[src/rtl/wb_ext_bridge.sv]
// Registered Wishbone-classic to core ext_* bridge. One request is held at a time;
// it ends with a single-cycle ack, a single-cycle error on timeout, or silently after an abort.
module wb_ext_bridge #(
  parameter int unsigned TIMEOUT_CYCLES = 255
) (
  input  logic        clk,
  input  logic        reset_n,
  input  logic        wbs_cyc_i,
  input  logic        wbs_stb_i,
  input  logic        wbs_we_i,
  input  logic [3:0]  wbs_sel_i,
  input  logic [31:0] wbs_adr_i,
  input  logic [31:0] wbs_dat_i,
  output logic        wbs_ack_o,
  output logic        wbs_err_o,
  output logic [31:0] wbs_dat_o,
  output logic        ext_valid,
  input  logic        ext_ready,
  output logic        ext_instruction,
  output logic [31:0] ext_address,
  output logic [31:0] ext_write_data,
  output logic [3:0]  ext_write_strobe,
  input  logic [31:0] ext_read_data
);

  localparam int unsigned TW = (TIMEOUT_CYCLES == 0) ? 1 : $clog2(TIMEOUT_CYCLES + 1);
  localparam logic [TW-1:0] TMAX = TW'(TIMEOUT_CYCLES);
  localparam bit TO_EN = (TIMEOUT_CYCLES != 0);

  typedef enum logic [1:0] {
    IDLE,
    REQ,
    ACK,
    ERR
  } state_t;

  state_t        state_q, state_d;
  logic [TW-1:0] timer_q, timer_d;
  logic          abort_q, abort_d;
  logic          valid_q, valid_d;
  logic          ack_q, ack_d;
  logic          err_q, err_d;
  logic          instr_q, instr_d;
  logic [31:0]   addr_q, addr_d;
  logic [31:0]   wdata_q, wdata_d;
  logic [3:0]    strobe_q, strobe_d;
  logic [31:0]   rdata_q, rdata_d;

  logic aborted;
  logic timeout_hit;
  logic req_start;

  // The current cycle's cyc drop counts as an abort even before the flag is stored.
  assign aborted     = abort_q | ~wbs_cyc_i;
  assign timeout_hit = TO_EN && (timer_q == TMAX);
  assign req_start   = wbs_cyc_i & wbs_stb_i;

  always_ff @(posedge clk or negedge reset_n) begin
    if (!reset_n) state_q <= IDLE;
    else          state_q <= state_d;
  end

  always_comb begin
    state_d = state_q;
    unique case (state_q)
      IDLE: if (req_start) state_d = REQ;
      REQ: begin
        if (ext_ready)        state_d = aborted ? IDLE : ACK;
        else if (timeout_hit) state_d = aborted ? IDLE : ERR;
      end
      ACK:     state_d = IDLE;
      ERR:     state_d = IDLE;
      default: state_d = IDLE;
    endcase
  end

  always_comb begin
    timer_d  = timer_q;
    abort_d  = abort_q;
    instr_d  = instr_q;
    addr_d   = addr_q;
    wdata_d  = wdata_q;
    strobe_d = strobe_q;
    rdata_d  = rdata_q;
    valid_d  = (state_d == REQ);
    ack_d    = (state_d == ACK);
    err_d    = (state_d == ERR);
    unique case (state_q)
      IDLE: begin
        if (req_start) begin
          instr_d  = wbs_we_i;
          addr_d   = wbs_adr_i;
          wdata_d  = wbs_dat_i;
          strobe_d = wbs_sel_i;
          abort_d  = 1'b0;
          timer_d  = '0;
        end
      end
      REQ: begin
        abort_d = aborted;
        if (ext_ready && !instr_q) rdata_d = ext_read_data;
        if (!ext_ready && (timer_q != '1)) timer_d = timer_q + TW'(1);
      end
      default: ;
    endcase
  end

  always_ff @(posedge clk or negedge reset_n) begin
    if (!reset_n) begin
      timer_q  <= '0;
      abort_q  <= 1'b0;
      valid_q  <= 1'b0;
      ack_q    <= 1'b0;
      err_q    <= 1'b0;
      instr_q  <= 1'b0;
      addr_q   <= '0;
      wdata_q  <= '0;
      strobe_q <= '0;
      rdata_q  <= '0;
    end else begin
      timer_q  <= timer_d;
      abort_q  <= abort_d;
      valid_q  <= valid_d;
      ack_q    <= ack_d;
      err_q    <= err_d;
      instr_q  <= instr_d;
      addr_q   <= addr_d;
      wdata_q  <= wdata_d;
      strobe_q <= strobe_d;
      rdata_q  <= rdata_d;
    end
  end

  assign wbs_ack_o        = ack_q;
  assign wbs_err_o        = err_q;
  assign wbs_dat_o        = rdata_q;
  assign ext_valid        = valid_q;
  assign ext_instruction  = instr_q;
  assign ext_address      = addr_q;
  assign ext_write_data   = wdata_q;
  assign ext_write_strobe = strobe_q;

endmodule
[config.mk]
export PLATFORM = asap7
export DESIGN_NAME = wb_ext_bridge
export DESIGN_NICKNAME = d
export VERILOG_FILES = /design/src/rtl/wb_ext_bridge.sv
export SDC_FILE = /design/constraint.sdc
export NUM_CORES = 1
export LEC_CHECK = 0
export BUFFER_PORTS_ARGS = -buffer_cell BUFx3_ASAP7_75t_R
export CAP_MARGIN = 5
export CORE_MARGIN = 3
export CORE_UTILIZATION = 34
export CORNER = BC
export DETAILED_ROUTE_END_ITERATION = 6
export PLACE_DENSITY = 0.55
export SYNTH_ARGS = -nofsm -noshare
export SYNTH_HDL_FRONTEND = slang
export SYNTH_SLANG_ARGS = --single-unit
[constraint.sdc]
# times in ps, capacitances in fF
create_clock -name clk -period 195 [get_ports clk]
set_input_delay 29.25 -clock clk [delete_from_list [all_inputs] [get_ports clk]]
set_output_delay 29.25 -clock clk [all_outputs]
set_load 0.5 [all_outputs]
[asap7_excerpts/config.mk]
# Some lines of asap7/config.mk
# A value set with ?= is a default, which the design's own settings replace.
export DONT_USE_CELLS          = *x1p*_ASAP7* *xp*_ASAP7*
export DONT_USE_CELLS          += SDF* ICG*
export PLACE_DENSITY ?= 0.60
export MIN_ROUTING_LAYER       ?= M2
export MIN_CLK_ROUTING_LAYER   ?= M4
export MAX_ROUTING_LAYER       ?= M7
[asap7_excerpts/tech.lef]
# Some lines of asap7/lef/asap7_tech_1x_201209.lef
LAYER M1
  TYPE ROUTING ;
  DIRECTION VERTICAL ;
  PITCH 0.036 ;
  WIDTH 0.018 ;
END M1
LAYER M2
  TYPE ROUTING ;
  DIRECTION HORIZONTAL ;
  WIDTH 0.018 ;
  PITCH 0.045 0.036 ;
END M2
LAYER M3
  TYPE ROUTING ;
  DIRECTION VERTICAL ;
  PITCH 0.036 ;
  WIDTH 0.018 ;
END M3
LAYER M4
  TYPE ROUTING ;
  DIRECTION HORIZONTAL ;
  PITCH 0.048 ;
  WIDTH 0.024 ;
END M4
LAYER M5
  TYPE ROUTING ;
  DIRECTION VERTICAL ;
  PITCH 0.048 ;
  WIDTH 0.024 ;
END M5
LAYER M6
  TYPE ROUTING ;
  DIRECTION HORIZONTAL ;
  PITCH 0.064 ;
  WIDTH 0.032 ;
END M6
LAYER M7
  TYPE ROUTING ;
  DIRECTION VERTICAL ;
  PITCH 0.064 ;
  WIDTH 0.032 ;
  TYPE ROUTING ;
  DIRECTION VERTICAL ;
END M7
# Some lines of asap7/lef/asap7sc7p5t_28_R_1x_220121a.lef
SITE asap7sc7p5t
  CLASS CORE ;
  SIZE 0.054 BY 0.270 ;
END asap7sc7p5t
[asap7_excerpts/setRC.tcl]
# Some lines of asap7/setRC.tcl
# Resistance in kohm and capacitance in fF, per um of wire. Final timing uses extracted values instead.
set_layer_rc -layer M2 -resistance 4.62311E-02 -capacitance 1.84542E-01
set_layer_rc -layer M3 -resistance 3.63251E-02 -capacitance 1.53955E-01
set_layer_rc -layer M4 -resistance 2.03083E-02 -capacitance 1.89434E-01
set_layer_rc -layer M5 -resistance 1.93005E-02 -capacitance 1.71593E-01
set_layer_rc -layer M6 -resistance 1.18619E-02 -capacitance 1.76146E-01
set_layer_rc -layer M7 -resistance 1.25311E-02 -capacitance 1.47030E-01
set_wire_rc -signal -resistance 3.23151E-02 -capacitance 1.73323E-01
set_wire_rc -clock -resistance 5.13971E-02 -capacitance 1.44549E-01
[asap7_excerpts/cells.lib]
/* Excerpt of the cell library that the flow read, with its values unchanged. It holds, for a
   selection of cell families, the type with the most instances after synthesis of run 1. Some cells
   of the worst setup path after layout of run 1 are included. Some of that path's arcs have their
   delay table, with only the index points near the path's slews and loads. Of an arc's conditions,
   only those that set its delay on the path are kept. Further tables are examples, with their first
   few index points only. Units and nominal conditions, the same in each file, are given once.
   Everything else is left out. */
/* asap7/lib/NLDM/asap7sc7p5t_AO_RVT_FF_nldm_211120.lib.gz */
library (asap7sc7p5t_AO_RVT_FF_nldm_211120) {
  delay_model : table_lookup;
  capacitive_load_unit (1,ff);
  leakage_power_unit : "1pW";
  time_unit : "1ps";
  voltage_unit : "1V";
  nom_temperature : 0;
  nom_voltage : 0.77;
  operating_conditions (PVT_0P77V_0C) {
    process : 1;
    temperature : 0;
    voltage : 0.77;
  }
  lu_table_template (delay_template_7x7_x1) {
    variable_1 : input_net_transition;
    variable_2 : total_output_net_capacitance;
  }
  cell (AO21x1_ASAP7_75t_R) {
    area : 0.08748;
    leakage_power () {
      value : 82.0151;
    }
    pin (Y) {
      direction : output;
      function : "(A1 * A2) + (B)";
      timing () {
        related_pin : "B";
        timing_sense : positive_unate;
        timing_type : combinational;
        when : "(!A1 * A2)";
        cell_rise (delay_template_7x7_x1) {
          index_1 ("10, 20");
          index_2 ("0.72, 1.44");
          values ( \
            "11.8318, 13.9384", \
            "13.9533, 16.1035" \
          );
        }
      }
    }
    pin (A1) {
      direction : input;
      capacitance : 0.620008;
    }
    pin (A2) {
      direction : input;
      capacitance : 0.634173;
    }
    pin (B) {
      direction : input;
      capacitance : 0.634463;
    }
  }
}
/* asap7/lib/NLDM/asap7sc7p5t_INVBUF_RVT_FF_nldm_220122.lib.gz */
library (asap7sc7p5t_INVBUF_RVT_FF_nldm_211120) {
  lu_table_template (delay_template_7x7_x1) {
    variable_1 : input_net_transition;
    variable_2 : total_output_net_capacitance;
  }
  cell (BUFx6f_ASAP7_75t_R) {
    area : 0.1458;
    pin (Y) {
      direction : output;
      function : "A";
      timing () {
        related_pin : "A";
        timing_sense : positive_unate;
        timing_type : combinational;
        cell_rise (delay_template_7x7_x1) {
          index_1 ("10, 20, 40");
          index_2 ("5.76, 11.52, 23.04, 46.08, 92.16");
          values ( \
            "14.4453, 17.3573, 22.7503, 33.1754, 54.0266", \
            "17.0001, 19.9247, 25.3504, 35.7968, 56.5456", \
            "20.5212, 23.5191, 28.9429, 39.4394, 60.216" \
          );
        }
      }
    }
    pin (A) {
      direction : input;
      capacitance : 1.33316;
    }
  }
  cell (INVx1_ASAP7_75t_R) {
    area : 0.04374;
    leakage_power () {
      value : 32.6162;
    }
    pin (Y) {
      direction : output;
      function : "!A";
    }
    pin (A) {
      direction : input;
      capacitance : 0.683716;
    }
  }
}
/* asap7/lib/NLDM/asap7sc7p5t_SIMPLE_RVT_FF_nldm_211120.lib.gz */
library (asap7sc7p5t_SIMPLE_RVT_FF_nldm_250407) {
  lu_table_template (delay_template_7x7) {
    variable_1 : input_net_transition;
    variable_2 : total_output_net_capacitance;
  }
  cell (AND3x1_ASAP7_75t_R) {
    area : 0.08748;
    cell_leakage_power : 64.4823;
    leakage_power () {
      value : 64.4823;
    }
    pin (Y) {
      direction : output;
      function : "(A * B * C)";
      timing () {
        related_pin : "A";
        timing_sense : positive_unate;
        timing_type : combinational;
        cell_rise (delay_template_7x7) {
          index_1 ("80, 160");
          index_2 ("0.72, 1.44");
          values ( \
            "28.0943, 30.7526", \
            "34.8629, 37.6854" \
          );
        }
      }
    }
    pin (A) {
      direction : input;
      capacitance : 0.653322;
    }
    pin (B) {
      direction : input;
      capacitance : 0.612447;
    }
    pin (C) {
      direction : input;
      capacitance : 0.645417;
    }
  }
  cell (NOR2x1_ASAP7_75t_R) {
    area : 0.08748;
    cell_leakage_power : 45.8729;
    leakage_power () {
      value : 45.8729;
    }
    pin (Y) {
      direction : output;
      function : "(!A * !B)";
    }
    pin (A) {
      direction : input;
      capacitance : 1.08944;
    }
    pin (B) {
      direction : input;
      capacitance : 1.10419;
    }
  }
}
/* asap7/lib/NLDM/asap7sc7p5t_SEQ_RVT_FF_nldm_220123.lib */
library (asap7sc7p5t_SEQ_RVT_FF_nldm_220123) {
  lu_table_template (delay_template_7x7) {
    variable_1 : input_net_transition;
    variable_2 : total_output_net_capacitance;
  }
  power_lut_template (passive_power_template_7x1) {
    variable_1 : input_transition_time;
  }
  cell (DFFASRHQNx1_ASAP7_75t_R) {
    area : 0.37908;
    leakage_power () {
      value : 190.671;
    }
    pin (QN) {
      direction : output;
      function : "IQN";
      timing () {
        related_pin : "CLK";
        timing_sense : non_unate;
        timing_type : rising_edge;
        cell_rise (delay_template_7x7) {
          index_1 ("5, 10");
          index_2 ("1.44, 2.88, 5.76");
          values ( \
            "40.4758, 46.3054, 55.9834", \
            "42.001, 47.8334, 57.5094" \
          );
        }
      }
    }
    pin (CLK) {
      direction : input;
      capacitance : 0.503152;
      internal_power () {
        when : "(!D * !RESETN * !SETN * !QN)";
        rise_power (passive_power_template_7x1) {
          index_1 ("5, 10, 20");
          values ( \
            "0.3345, 0.32966, 0.324972" \
          );
        }
      }
    }
    pin (D) {
      direction : input;
      capacitance : 0.623429;
    }
    pin (RESETN) {
      direction : input;
      capacitance : 0.802909;
    }
    pin (SETN) {
      direction : input;
      capacitance : 1.16446;
    }
    ff (IQN,IQNN) {
      clear : "!SETN";
      clocked_on : "CLK";
      next_state : "!D";
      preset : "!RESETN";
    }
  }
}
==> Cells and area after synthesis of run 1, for the excerpt's cell types <==
{ "synth_cells_by_type": {"columns": ["lib_cell", "count", "area_um2"], "rows": [
  ["DFFASRHQNx1", 115, 43.594],
  ["INVx1", 114, 4.986],
  ["AO21x1", 104, 9.098],
  ["AND3x1", 72, 6.299],
  ["NOR2x1", 37, 3.237],
  ["BUFx6f", 3, 0.437],
  ["types not in the excerpt (23)", 70, 6.736],
  ["total", 515, 74.387]
]} }

==> Worst setup path after layout of run 1, arc by arc <==
Extracted parasitics: loads include the wires, and delays are computed at the effective capacitance, not at the whole load.
{ "layout_path_start": {"path_kind": "register to register", "launch_clock_arrival_ps": 60.0} }
{ "layout_arcs": {"columns": ["lib_cell", "arc", "edges", "wire_delay_in_ps", "in_slew_ps", "fanout", "load_cap_fF", "arc_delay_ps", "t_out_ps"], "rows": [
  ["DFFASRHQNx1", "CLK to QN", "rise to rise", 0.0, 9.9, 2, 2.88, 47.7, 107.6],
  ["BUFx6f", "A to Y", "rise to rise", 0.3, 27.7, 17, 16.23, 21.0, 128.9],
  ["BUFx6f", "A to Y", "rise to rise", 6.2, 28.8, 56, 46.83, 21.8, 156.9],
  ["AND3x1", "A to Y", "rise to rise", 35.8, 118.8, 1, 1.01, 32.4, 225.1],
  ["AO21x1", "B to Y", "rise to rise", 0.1, 12.6, 1, 0.67, 12.2, 237.4]
]} }
{ "layout_path_end": {"t_arrival_ps": 237.4, "required_ps": 240.8, "slack_ps": 3.4} }

==> results of run 1 <==
[timing repair]
item / in CTS / in global routing
endpoints found under the hold margin: 141 / 17
hold buffers: 168 / 17
gates resized for setup: 0 / 0
[logic make-up after synthesis]
group / after synthesis / share of synthesized area [%]
buffers and inverters: 148 / 10.64
flip-flops: 115 / 58.60
other: 1 / 0.05880
AND/OR/NAND/NOR: 136 / 16.80
AO/OA/AOI/OAI: 115 / 13.90
[layout make-up]
type                       count  area, µm²
multi-input combinational    251      22.92
fill                        1134      92.12
inverter                     116      5.103
tie                          115      5.030
tap                          106      3.091
clock inverter                 6     0.4520
timing repair buffer         413      33.72
sequential                   115      43.59
clock buffer                  26      4.928
[stage by stage]
step           setup slack (ps)  total power, mW
2_1_floorplan             23.85            1.734
3_3_place_gp              26.30            2.261
3_5_place_dp              22.93            2.270
4_1_cts                   19.39            3.443
5_1_grt                   4.976            3.541
6_report                  3.356            3.416
[registers in the layout (all words and copies together), names as in the netlist]
name              flops
ext_write_data       32
ext_address          32
wbs_ack_o             1
state_q               2
ext_instruction       1
wbs_dat_o            32
ext_valid             1
timer_q               8
wbs_err_o             1
abort_q               1
ext_write_strobe      4
[layout by cell type (no fill, tap or decap), types with 5 or more instances in the layout]
master / Yosys / final
INVx3: 0 / 5
INVx1: 114 / 114
BUFx6f: 3 / 5
AND3x1: 72 / 71
AO21x1: 104 / 104
BUFx3: 12 / 223
BUFx2: 15 / 188
BUFx12: 0 / 5
NOR2x1: 37 / 37
BUFx10: 0 / 16
TIEHIx1: 1 / 115
DFFASRHQNx1: 115 / 115
[power groups by stage]
stage	registers, mW	clock network (mW)	logic, mW
detailed placement	1.22	0	1.05
global route	1.22	1.13	1.19
finish	1.20	1.09	1.12
global placement	1.22	0	1.04
CTS	1.21	1.10	1.13
floorplan	1.21	0	0.524
[path summary, 6_finish.rpt]
| path | from | end | slack [ps] | depth (start not counted) |
|---|---|---|---|---|
| worst max-delay path | state_q[0]$_DFF_PN0_ | ext_write_data[16]$_DFFE_PN0P_ | 3 | 4 |
| worst min-delay path | wbs_dat_i[12] | ext_write_data[12]$_DFFE_PN0P_ | 2 | 4 |
| worst max register to register | state_q[0]$_DFF_PN0_ | ext_write_data[16]$_DFFE_PN0P_ | 3 | 4 |
| worst min register to register | abort_q$_DFFE_PN0P_ | abort_q$_DFFE_PN0P_ | 38 | 1 |
| max in group asynchronous | reset_n | wbs_dat_o[22]$_DFFE_PN0P_ | 121 | 4 |
| min in group asynchronous | reset_n | ext_write_data[15]$_DFFE_PN0P_ | 5 | 3 |
[worst min-delay path, cell delays in order]
cell	delay, ps
BUFx2	11
BUFx3	11
AND3x1	10
AO21x1	13
[metal layers]
layer  wire [µm]  vias to the layer above  part of all wire [%]
M7             0                        -                     0
M6             0                        0                     0
M5           214                        0                   8.7
M4           312                      152                    13
M3          1110                      455                    45
M2           824                     3613                    33
M1             -                     2546                     -
==> impl_metrics.yaml, run 1 <==
detailed_routing:
  drt-initial-drc-count: 148
  final_antenna_net_count: 0
  viasPerCell: 5.894
  route.detailed.drc: 0
  wl_um: 2461
  wl_per_cell_um: 2.144
  vias: 6766
  dr.pass1.iters: 4
yosys:
  ys_top_cells_by_count: "DFFASRHQNx1 (115), INVx1 (114), AO21x1 (104), AND3x1 (72), NOR2x1 (37)"
  ys_seq_area_share_pct: 58.60
  synth-main-ff-cell: "DFFASRHQNx1"
  yosysWarnings: 1
  netlist_area_um2: 74.39
  syn_area_per_cell_um2: 0.1444
  synth.largest_area_cell: "DFFASRHQNx1"
  ys_top_cells_by_area: "DFFASRHQNx1 (59%), AO21x1 (12%), AND3x1 (8.5%)"
  ys_seq_elements: 115
  syn_inst: 515
  ys_types: 29
  synth_most_common_cell: "DFFASRHQNx1"
  synth_top_area_share_pct: 58.60
  synth-async-reset-ratio_pct: 100.0
cells_and_area:
  area_growth_pct: 59.76
  diodes: 0
  final_area_um2: 118.8
  drive_gt1_share_pct: 45.11
  fin_nets: 1135
  post-route-util_pct: 56.33
  final_cells: 1148
clock_network:
  htree_levels: 4
  insertion_delay_ps: 62
  cts_setup_buffers: 0
  cts_tree: "built"
  path_clk_slew_ps: 11
  cts_buffers: 17
  clock-sinks: 115
  cts-root-buf: "BUFx4"
  clk_path_buf_depth: 2
global_routing:
  grt.m2_usage_pct: 12.80
  grt_pass1_vias: 6514
  grt.busiest_layer: "M2"
  track_usage_pct: 6.742
  grt_util_m3_pct: 12.63
  overflow: 0
  grt_pass1_wl_um: 3654
  grt_max_degree: 57
  use_m4_pct: 4.127
die:
  die_x_um: 20.79
  die_area_um2: 432.3
  io_pins: 210
  row_count: 53
  core_region_area_um2: 211.0
  start_util_pct: 35.26
  die_h_um: 20.79
timing:
  holdWs_ps: 1.854
  period_needed_ps: 191.6
  worst_pin_slew_ps: 119.0
  rsz0062_at_grt: "false"
  relSlewSlack_pct: 62.81
  tns_ps: 0
  hold_viol_final: 0
  fin_skew_ps: 4.459
  setup_viol_count_final: 0
  clock.fmax_ghz: 5.218
  min_period_over_period_pct: 98.28
  maxSlewViolCount: 0
power_and_ir_drop:
  comb_power_share_pct: 32.8
  seqPwrFrac_pct: 35.2
  pwr-share-clk_pct: 31.9
  vdd_drop_max_v: 0.007564
  switchingPower_mw: 0.9627
  p_leak_nw: 58.78
  swShare_pct: 28.19
  internal_power_mw: 2.453
  powerDensity_nw_per_um2: 28740
placement:
  routabilityCongestion: 0.5434
  dp.cells: 931
  hpwlAfterDp_um: 1847
  portBuffers: 209
  placed_cell_area_um2: 99.98
flow_run:
  maxCapViolCount: 0
worst_setup_path:
  start_kind: "register"
  critPathBufInv: 2
  criticalPathCategory: "reg2reg"
  cp_common_cell: "BUFx6f"
  cp_top_family: "flip-flops"
  cp-end-kind: "register"
  crit_fanout: 56
  cp.required_ps: 241
  cpPeakStageDelay_ps: 48
  path_cells: "BUFx6f > BUFx6f > AND3x1 > AO21x1"
  crit_arrival_ps: 237
  crit_slowest_cell: "DFFASRHQNx1"
status:
  outcome: "completed"
min_path:
  holdCritPathClass: "in2reg"
No activity file was read; power rests on OpenSTA's default activity.
==> run 2: changes to the inputs <==
--- a/config.mk
+++ b/config.mk
@@ -7,11 +7,13 @@
 export LEC_CHECK = 0
 export BUFFER_PORTS_ARGS = -buffer_cell BUFx3_ASAP7_75t_R
 export CAP_MARGIN = 5
+export CELL_PAD_IN_SITES_DETAIL_PLACEMENT = 1
+export CELL_PAD_IN_SITES_GLOBAL_PLACEMENT = 1
 export CORE_MARGIN = 3
 export CORE_UTILIZATION = 34
 export CORNER = BC
 export DETAILED_ROUTE_END_ITERATION = 6
-export PLACE_DENSITY = 0.55
+export PLACE_DENSITY = 0.68
 export SYNTH_ARGS = -nofsm -noshare
 export SYNTH_HDL_FRONTEND = slang
 export SYNTH_SLANG_ARGS = --single-unit
==> run 2 against run 1 <==
  * Clock power is essentially flat
  * Largest cell class unchanged
  * Register-to-register slack gained 2 ps
  * Critical path depth did not move
  * Via count is 1.0% higher
  * Total power fell by 0.17%
==> impl_metrics.yaml, run 2 (synthesis gave the netlist of run 1 again) <==
worst_setup_path:
  timing.rr.start: "state_q[0]$_DFF_PN0_"
  rrSetupSlack_ps: 5
  criticalPathCategory: "reg2reg"
  crit_arrival_ps: 236
  crit_fanout: 46
  ff2ff_path_depth: 4
  cp.required_ps: 241
  rr_endpoint: "ext_write_data[30]$_DFFE_PN0P_"
  cp-end-kind: "register"
  start_kind: "register"
clock_network:
  htree_levels: 4
  clock-sinks: 115
  clk_path_buf_depth: 2
  cts_tree: "built"
  cts_buffers: 17
  cts-root-buf: "BUFx4"
  path_clk_slew_ps: 11
  insertion_delay_ps: 61
  cts-resized-gates: 0
global_routing:
  grt_util_m3_pct: 14.73
  grt_pass1_wl_um: 4042
  use_m4_pct: 4.315
  grt.busiest_layer: "M3"
  overflow: 0
  track_usage_pct: 7.508
  grt_max_degree: 47
  grt_pass1_vias: 6731
  grt.m2_usage_pct: 14.08
detailed_routing:
  final_antenna_net_count: 0
  wl_per_cell_um: 2.405
  dr.pass1.iters: 3
  wl_um: 2754
  vias: 6835
  viasPerCell: 5.969
  route.detailed.drc: 0
  drt-initial-drc-count: 165
timing:
  relSlewSlack_pct: 68.96
  setup_viol_count_final: 0
  rsz0062_at_grt: "false"
  maxSlewViolCount: 0
  clock.fmax_ghz: 5.259
  period_needed_ps: 190.1
  tns_ps: 0
  worst_pin_slew_ps: 99.34
  fin_ws_ps: 4.858
  hold_viol_final: 0
  min_period_over_period_pct: 97.51
  fin_skew_ps: 4.170
power_and_ir_drop:
  powerDensity_nw_per_um2: 28750
  seqPwrFrac_pct: 35.4
  internal_power_mw: 2.422
  swShare_pct: 28.97
  comb_power_share_pct: 33.4
  vdd_drop_max_v: 0.01013
  pwr-share-clk_pct: 31.2
  p_leak_nw: 58.71
  switchingPower_mw: 0.9879
  total_power_mw: 3.410
cells_and_area:
  layout_common_cells: "BUFx3 (221), BUFx2 (186), DFFASRHQNx1 (115), TIEHIx1 (115), INVx1 (114)"
  drive_gt1_share_pct: 44.95
  diodes: 0
  final_common_cell: "BUFx3"
  fin_nets: 1133
  area_growth_pct: 59.47
  post-route-util_pct: 56.23
  fill_cells: 1613
die:
  die_area_um2: 432.3
  core_region_area_um2: 211.0
  die_x_um: 20.79
  io_pins: 210
  row_count: 53
  die_h_um: 20.79
  start_util_pct: 35.26
placement:
  place_worst_setup_slack_ps: 14.22
  portBuffers: 209
  routabilityCongestion: 0.5551
  hpwlAfterDp_um: 1909
flow_run:
  maxCapViolCount: 0
min_path:
  holdCritPathClass: "in2reg"
  hold_end: "ext_address[31]$_DFFE_PN0P_"
  min-delay-start: "wbs_adr_i[31]"
  hold_depth: 4
status:
  outcome: "completed"
-- run 2: cell count changes in the layout (fill, tap and decap cells not counted) --
cell | previous run | this run
INVx3 | 5 | 3
BUFx6f | 5 | 7
INVx4 | 1 | 2
BUFx2 | 188 | 186
BUFx3 | 223 | 221
BUFx12 | 5 | 4
INVx5 | 0 | 1
-- run 2: layout make-up --
class,count,area (µm²),area share [%]
sequential,115,43.59,36.75
timing repair buffer,411,33.69,28.40
multi-input combinational,251,22.92,19.32
inverter,116,5.103,4.302
tie,115,5.030,4.240
clock buffer,25,4.695,3.958
tap,106,3.091,2.606
clock inverter,6,0.4957,0.4179
-- run 2: stage by stage --
stage	cells	hold slack [ps]	instance area (µm²)
4_1_cts	1125	0.06005	117.2
3_5_place_dp	930	38.72	100.0
2_1_floorplan	629	12.35	79.37
3_3_place_gp	930	37.94	100.0
6_report	1145	1.986	118.6
5_1_grt	1145	-0.4736	118.6
-- run 2: timing repair --
| action | CTS | global route |
|---|---|---|
| endpoints found under the setup margin | 0 | 9 |
| endpoints found under the hold margin | 131 | 19 |
| hold buffers | 164 | 19 |
| setup buffers | 0 | 1 |
-- run 2: power groups by stage --
stage                     Sequential, mW  Combinational [mW]  Clock [mW]
after CTS                           1.21                1.14        1.07
after detailed placement            1.22                1.06           0
after global placement              1.22                1.05           0
after floorplan                     1.21               0.524           0
final                               1.21                1.14        1.06
after global routing                1.22                1.21        1.10
-- run 2: worst max-delay path by stage --
stage / start / endpoint / slack (ps) / depth (start not counted)
floorplan: timer_q[1]$_DFFE_PN0P_ / wbs_ack_o$_DFF_PN0_ / 24 / 5
global placement: state_q[0]$_DFF_PN0_ / wbs_ack_o$_DFF_PN0_ / 16 / 4
detailed placement: state_q[0]$_DFF_PN0_ / wbs_ack_o$_DFF_PN0_ / 14 / 4
CTS: state_q[0]$_DFF_PN0_ / wbs_ack_o$_DFF_PN0_ / 11 / 4
global route: state_q[0]$_DFF_PN0_ / ext_write_data[30]$_DFFE_PN0P_ / 0.7 / 4
finish: state_q[0]$_DFF_PN0_ / ext_write_data[30]$_DFFE_PN0P_ / 5 / 4
-- run 2: worst max-delay path: stages (launching register included) --
cell	delay, ps
DFFASRHQNx1	45
BUFx6f	22
BUFx6f	25
AND3x1	31
AO21x1	13
-- run 2: routing by layer --
metal	vias up	wire (µm)
M7	-	0
M6	0	0
M5	0	228
M4	149	331
M3	444	1284
M2	3701	908
M1	2541	-
==> run 3: changes to the inputs <==
--- a/config.mk
+++ b/config.mk
@@ -9,7 +9,7 @@
 export CAP_MARGIN = 5
 export CELL_PAD_IN_SITES_DETAIL_PLACEMENT = 1
 export CELL_PAD_IN_SITES_GLOBAL_PLACEMENT = 1
-export CORE_MARGIN = 3
+export CORE_MARGIN = 0.75
 export CORE_UTILIZATION = 34
 export CORNER = BC
 export DETAILED_ROUTE_END_ITERATION = 6
==> constraint.sdc (replaced) <==
# times in ps, capacitances in fF
create_clock -name clk -period 195 [get_ports clk]
set_input_delay 29.25 -clock clk [delete_from_list [all_inputs] [get_ports clk]]
set_output_delay 29.25 -clock clk [all_outputs]
set_load 2 [all_outputs]
==> run 3 against run 2 <==
  * First-iteration DRC count rose by 24%
  * Count of clock-buffer cells in the layout down 3
  * Critical path depth rose by 1
  * Clock skew decreased by 0.70 ps
  * Cell count rose by 0.52%
  * Hold slack got worse by 0.28 ps
  * Combinational power rose by 9%
  * Routed wire length fell by 20%
  * Clock power barely moved
  * Highest routed layer unchanged
  * Via count decreased by 0.40%
==> impl_metrics.yaml, run 3 (synthesis gave the netlist of run 1 again) <==
timing:
  min_period_over_period_pct: 92.38
  fin_skew_ps: 3.474
  maxSlewViolCount: 0
  setup_viol_count_final: 0
  worst_pin_slew_ps: 108.9
  clock.fmax_ghz: 5.551
  relSlewSlack_pct: 65.98
  hold_viol_final: 0
  tns_ps: 0
  period_needed_ps: 180.1
  rsz0062_at_grt: "false"
die:
  die_x_um: 16.29
  row_count: 54
  die_area_um2: 265.4
  die_h_um: 16.29
  start_util_pct: 34.61
  core_region_area_um2: 214.9
  io_pins: 210
clock_network:
  path_clk_slew_ps: 11
  clk_path_buf_depth: 2
  insertion_delay_ps: 61
  cts_hold_buffers: 170
  htree_levels: 4
  clock-sinks: 115
  cts_buffers: 17
  cts-root-buf: "BUFx4"
  cts_setup_buffers: 0
  cts-resized-gates: 0
  cts_tree: "built"
worst_setup_path:
  path_cells: "INVx2 > AND4x2 > BUFx6f > NOR2x1 > AO21x1"
  cpPeakStageDelay_ps: 60
  timing.rr.start: "state_q[0]$_DFF_PN0_"
  ff2ff_path_depth: 5
  criticalPathCategory: "reg2reg"
  crit_fanout: 40
  cp-startpoint: "state_q[0]$_DFF_PN0_"
  cp-end-kind: "register"
  crit_arrival_ps: 235
  rr_endpoint: "wbs_dat_o[25]$_DFFE_PN0P_"
  rrSetupSlack_ps: 15
  start_kind: "register"
  cp.required_ps: 249
  crit_slowest_cell: "DFFASRHQNx1"
placement:
  hpwlAfterDp_um: 1472
  routabilityCongestion: 0.5602
  portBuffers: 209
power_and_ir_drop:
  powerDensity_nw_per_um2: 29430
  internal_power_mw: 2.383
  seqPwrFrac_pct: 34.7
  comb_power_share_pct: 35.4
  p_leak_nw: 58.51
  pwr-share-clk_pct: 29.9
  swShare_pct: 31.72
  switchingPower_mw: 1.107
  vdd_drop_max_v: 0.007891
detailed_routing:
  dr.pass1.iters: 3
  wl_per_cell_um: 1.905
  vias: 6808
  drt-initial-drc-count: 205
  wl_m3_um: 1116
  viasPerCell: 5.915
  wl_m4_um: 207
  final_antenna_net_count: 0
  top_layer_used: "M5"
  wl_m2_um: 753
  route.detailed.drc: 0
  wl_um: 2193
flow_run:
  maxCapViolCount: 0
global_routing:
  grt_pass1_vias: 6967
  grt_max_degree: 41
  overflow: 0
  track_usage_pct: 10.16
  grt_pass1_wl_um: 3427
min_path:
  holdCritPathClass: "in2reg"
  hold_end: "ext_write_data[2]$_DFFE_PN0P_"
  min-delay-start: "wbs_dat_i[2]"
  hold_depth: 4
cells_and_area:
  drive_gt1_share_pct: 45.16
  diodes: 0
  fin_nets: 1136
  area_growth_pct: 59.45
  layout_common_cells: "BUFx3 (228), BUFx2 (184), DFFASRHQNx1 (115), TIEHIx1 (115), INVx1 (114)"
  final_common_cell: "BUFx3"
  post-route-util_pct: 55.18
status:
  outcome: "completed"
==> run 3: worst max path at each step <==
| stage | end | slack, ps | cells past startpoint |
|---|---|---|---|
| after floorplan | wbs_ack_o$_DFF_PN0_ | 24 | 5 |
| after detailed placement | wbs_dat_o[16]$_DFFE_PN0P_ | 21 | 5 |
| after CTS | wbs_dat_o[16]$_DFFE_PN0P_ | 18 | 5 |
| after global placement | wbs_dat_o[16]$_DFFE_PN0P_ | 25 | 5 |
| after global routing | wbs_dat_o[27]$_DFFE_PN0P_ | 12 | 5 |
| final | wbs_dat_o[25]$_DFFE_PN0P_ | 15 | 5 |
==> run 3: area by class of cell <==
cell class,instances,area [µm²]
clock inverter,10,0.8602
timing repair buffer,414,33.65
inverter,116,5.103
multi-input combinational,251,22.92
sequential,115,43.59
clock buffer,22,4.301
fill,1614,96.33
tap,108,3.149
tie,115,5.030
==> run 3: power by group through the flow <==
stage	Combinational, mW	Clock [mW]	Sequential [mW]
2_1_floorplan	0.652	0	1.21
3_3_place_gp	1.14	0	1.22
3_5_place_dp	1.15	0	1.22
4_1_cts	1.23	1.06	1.21
5_1_grt	1.29	1.09	1.22
6_report	1.24	1.04	1.21
==> run 3: metrics by stage <==
| stage | cell area (µm²) | total power [mW] | cells | hold slack, ps | setup WS (ps) |
|---|---|---|---|---|---|
| CTS | 117.6 | 3.495 | 1137 | 0.03440 | 18.01 |
| detailed placement | 100.0 | 2.372 | 935 | 37.88 | 20.79 |
| finish | 118.6 | 3.490 | 1151 | 1.703 | 14.86 |
| floorplan | 79.37 | 1.862 | 629 | 12.35 | 23.85 |
| global placement | 100.0 | 2.359 | 935 | 38.14 | 25.01 |
| global route | 118.6 | 3.608 | 1151 | -0.04895 | 12.32 |
==> run 3: worst max-delay path: cells and delay by family, from the launching register on <==
family,cells,cell delay [ps]
flops,1,60
simple gates,2,43
buf+inv,2,36
compound gates,1,17
==> run 3: routing by layer <==
| metal | GRT usage, % | up-vias |
|---|---|---|
| M7 | 0 | - |
| M6 | 0 | 0 |
| M5 | 3.462 | 0 |
| M4 | 3.661 | 138 |
| M3 | 21.52 | 415 |
| M2 | 21.05 | 3707 |
| M1 | - | 2548 |
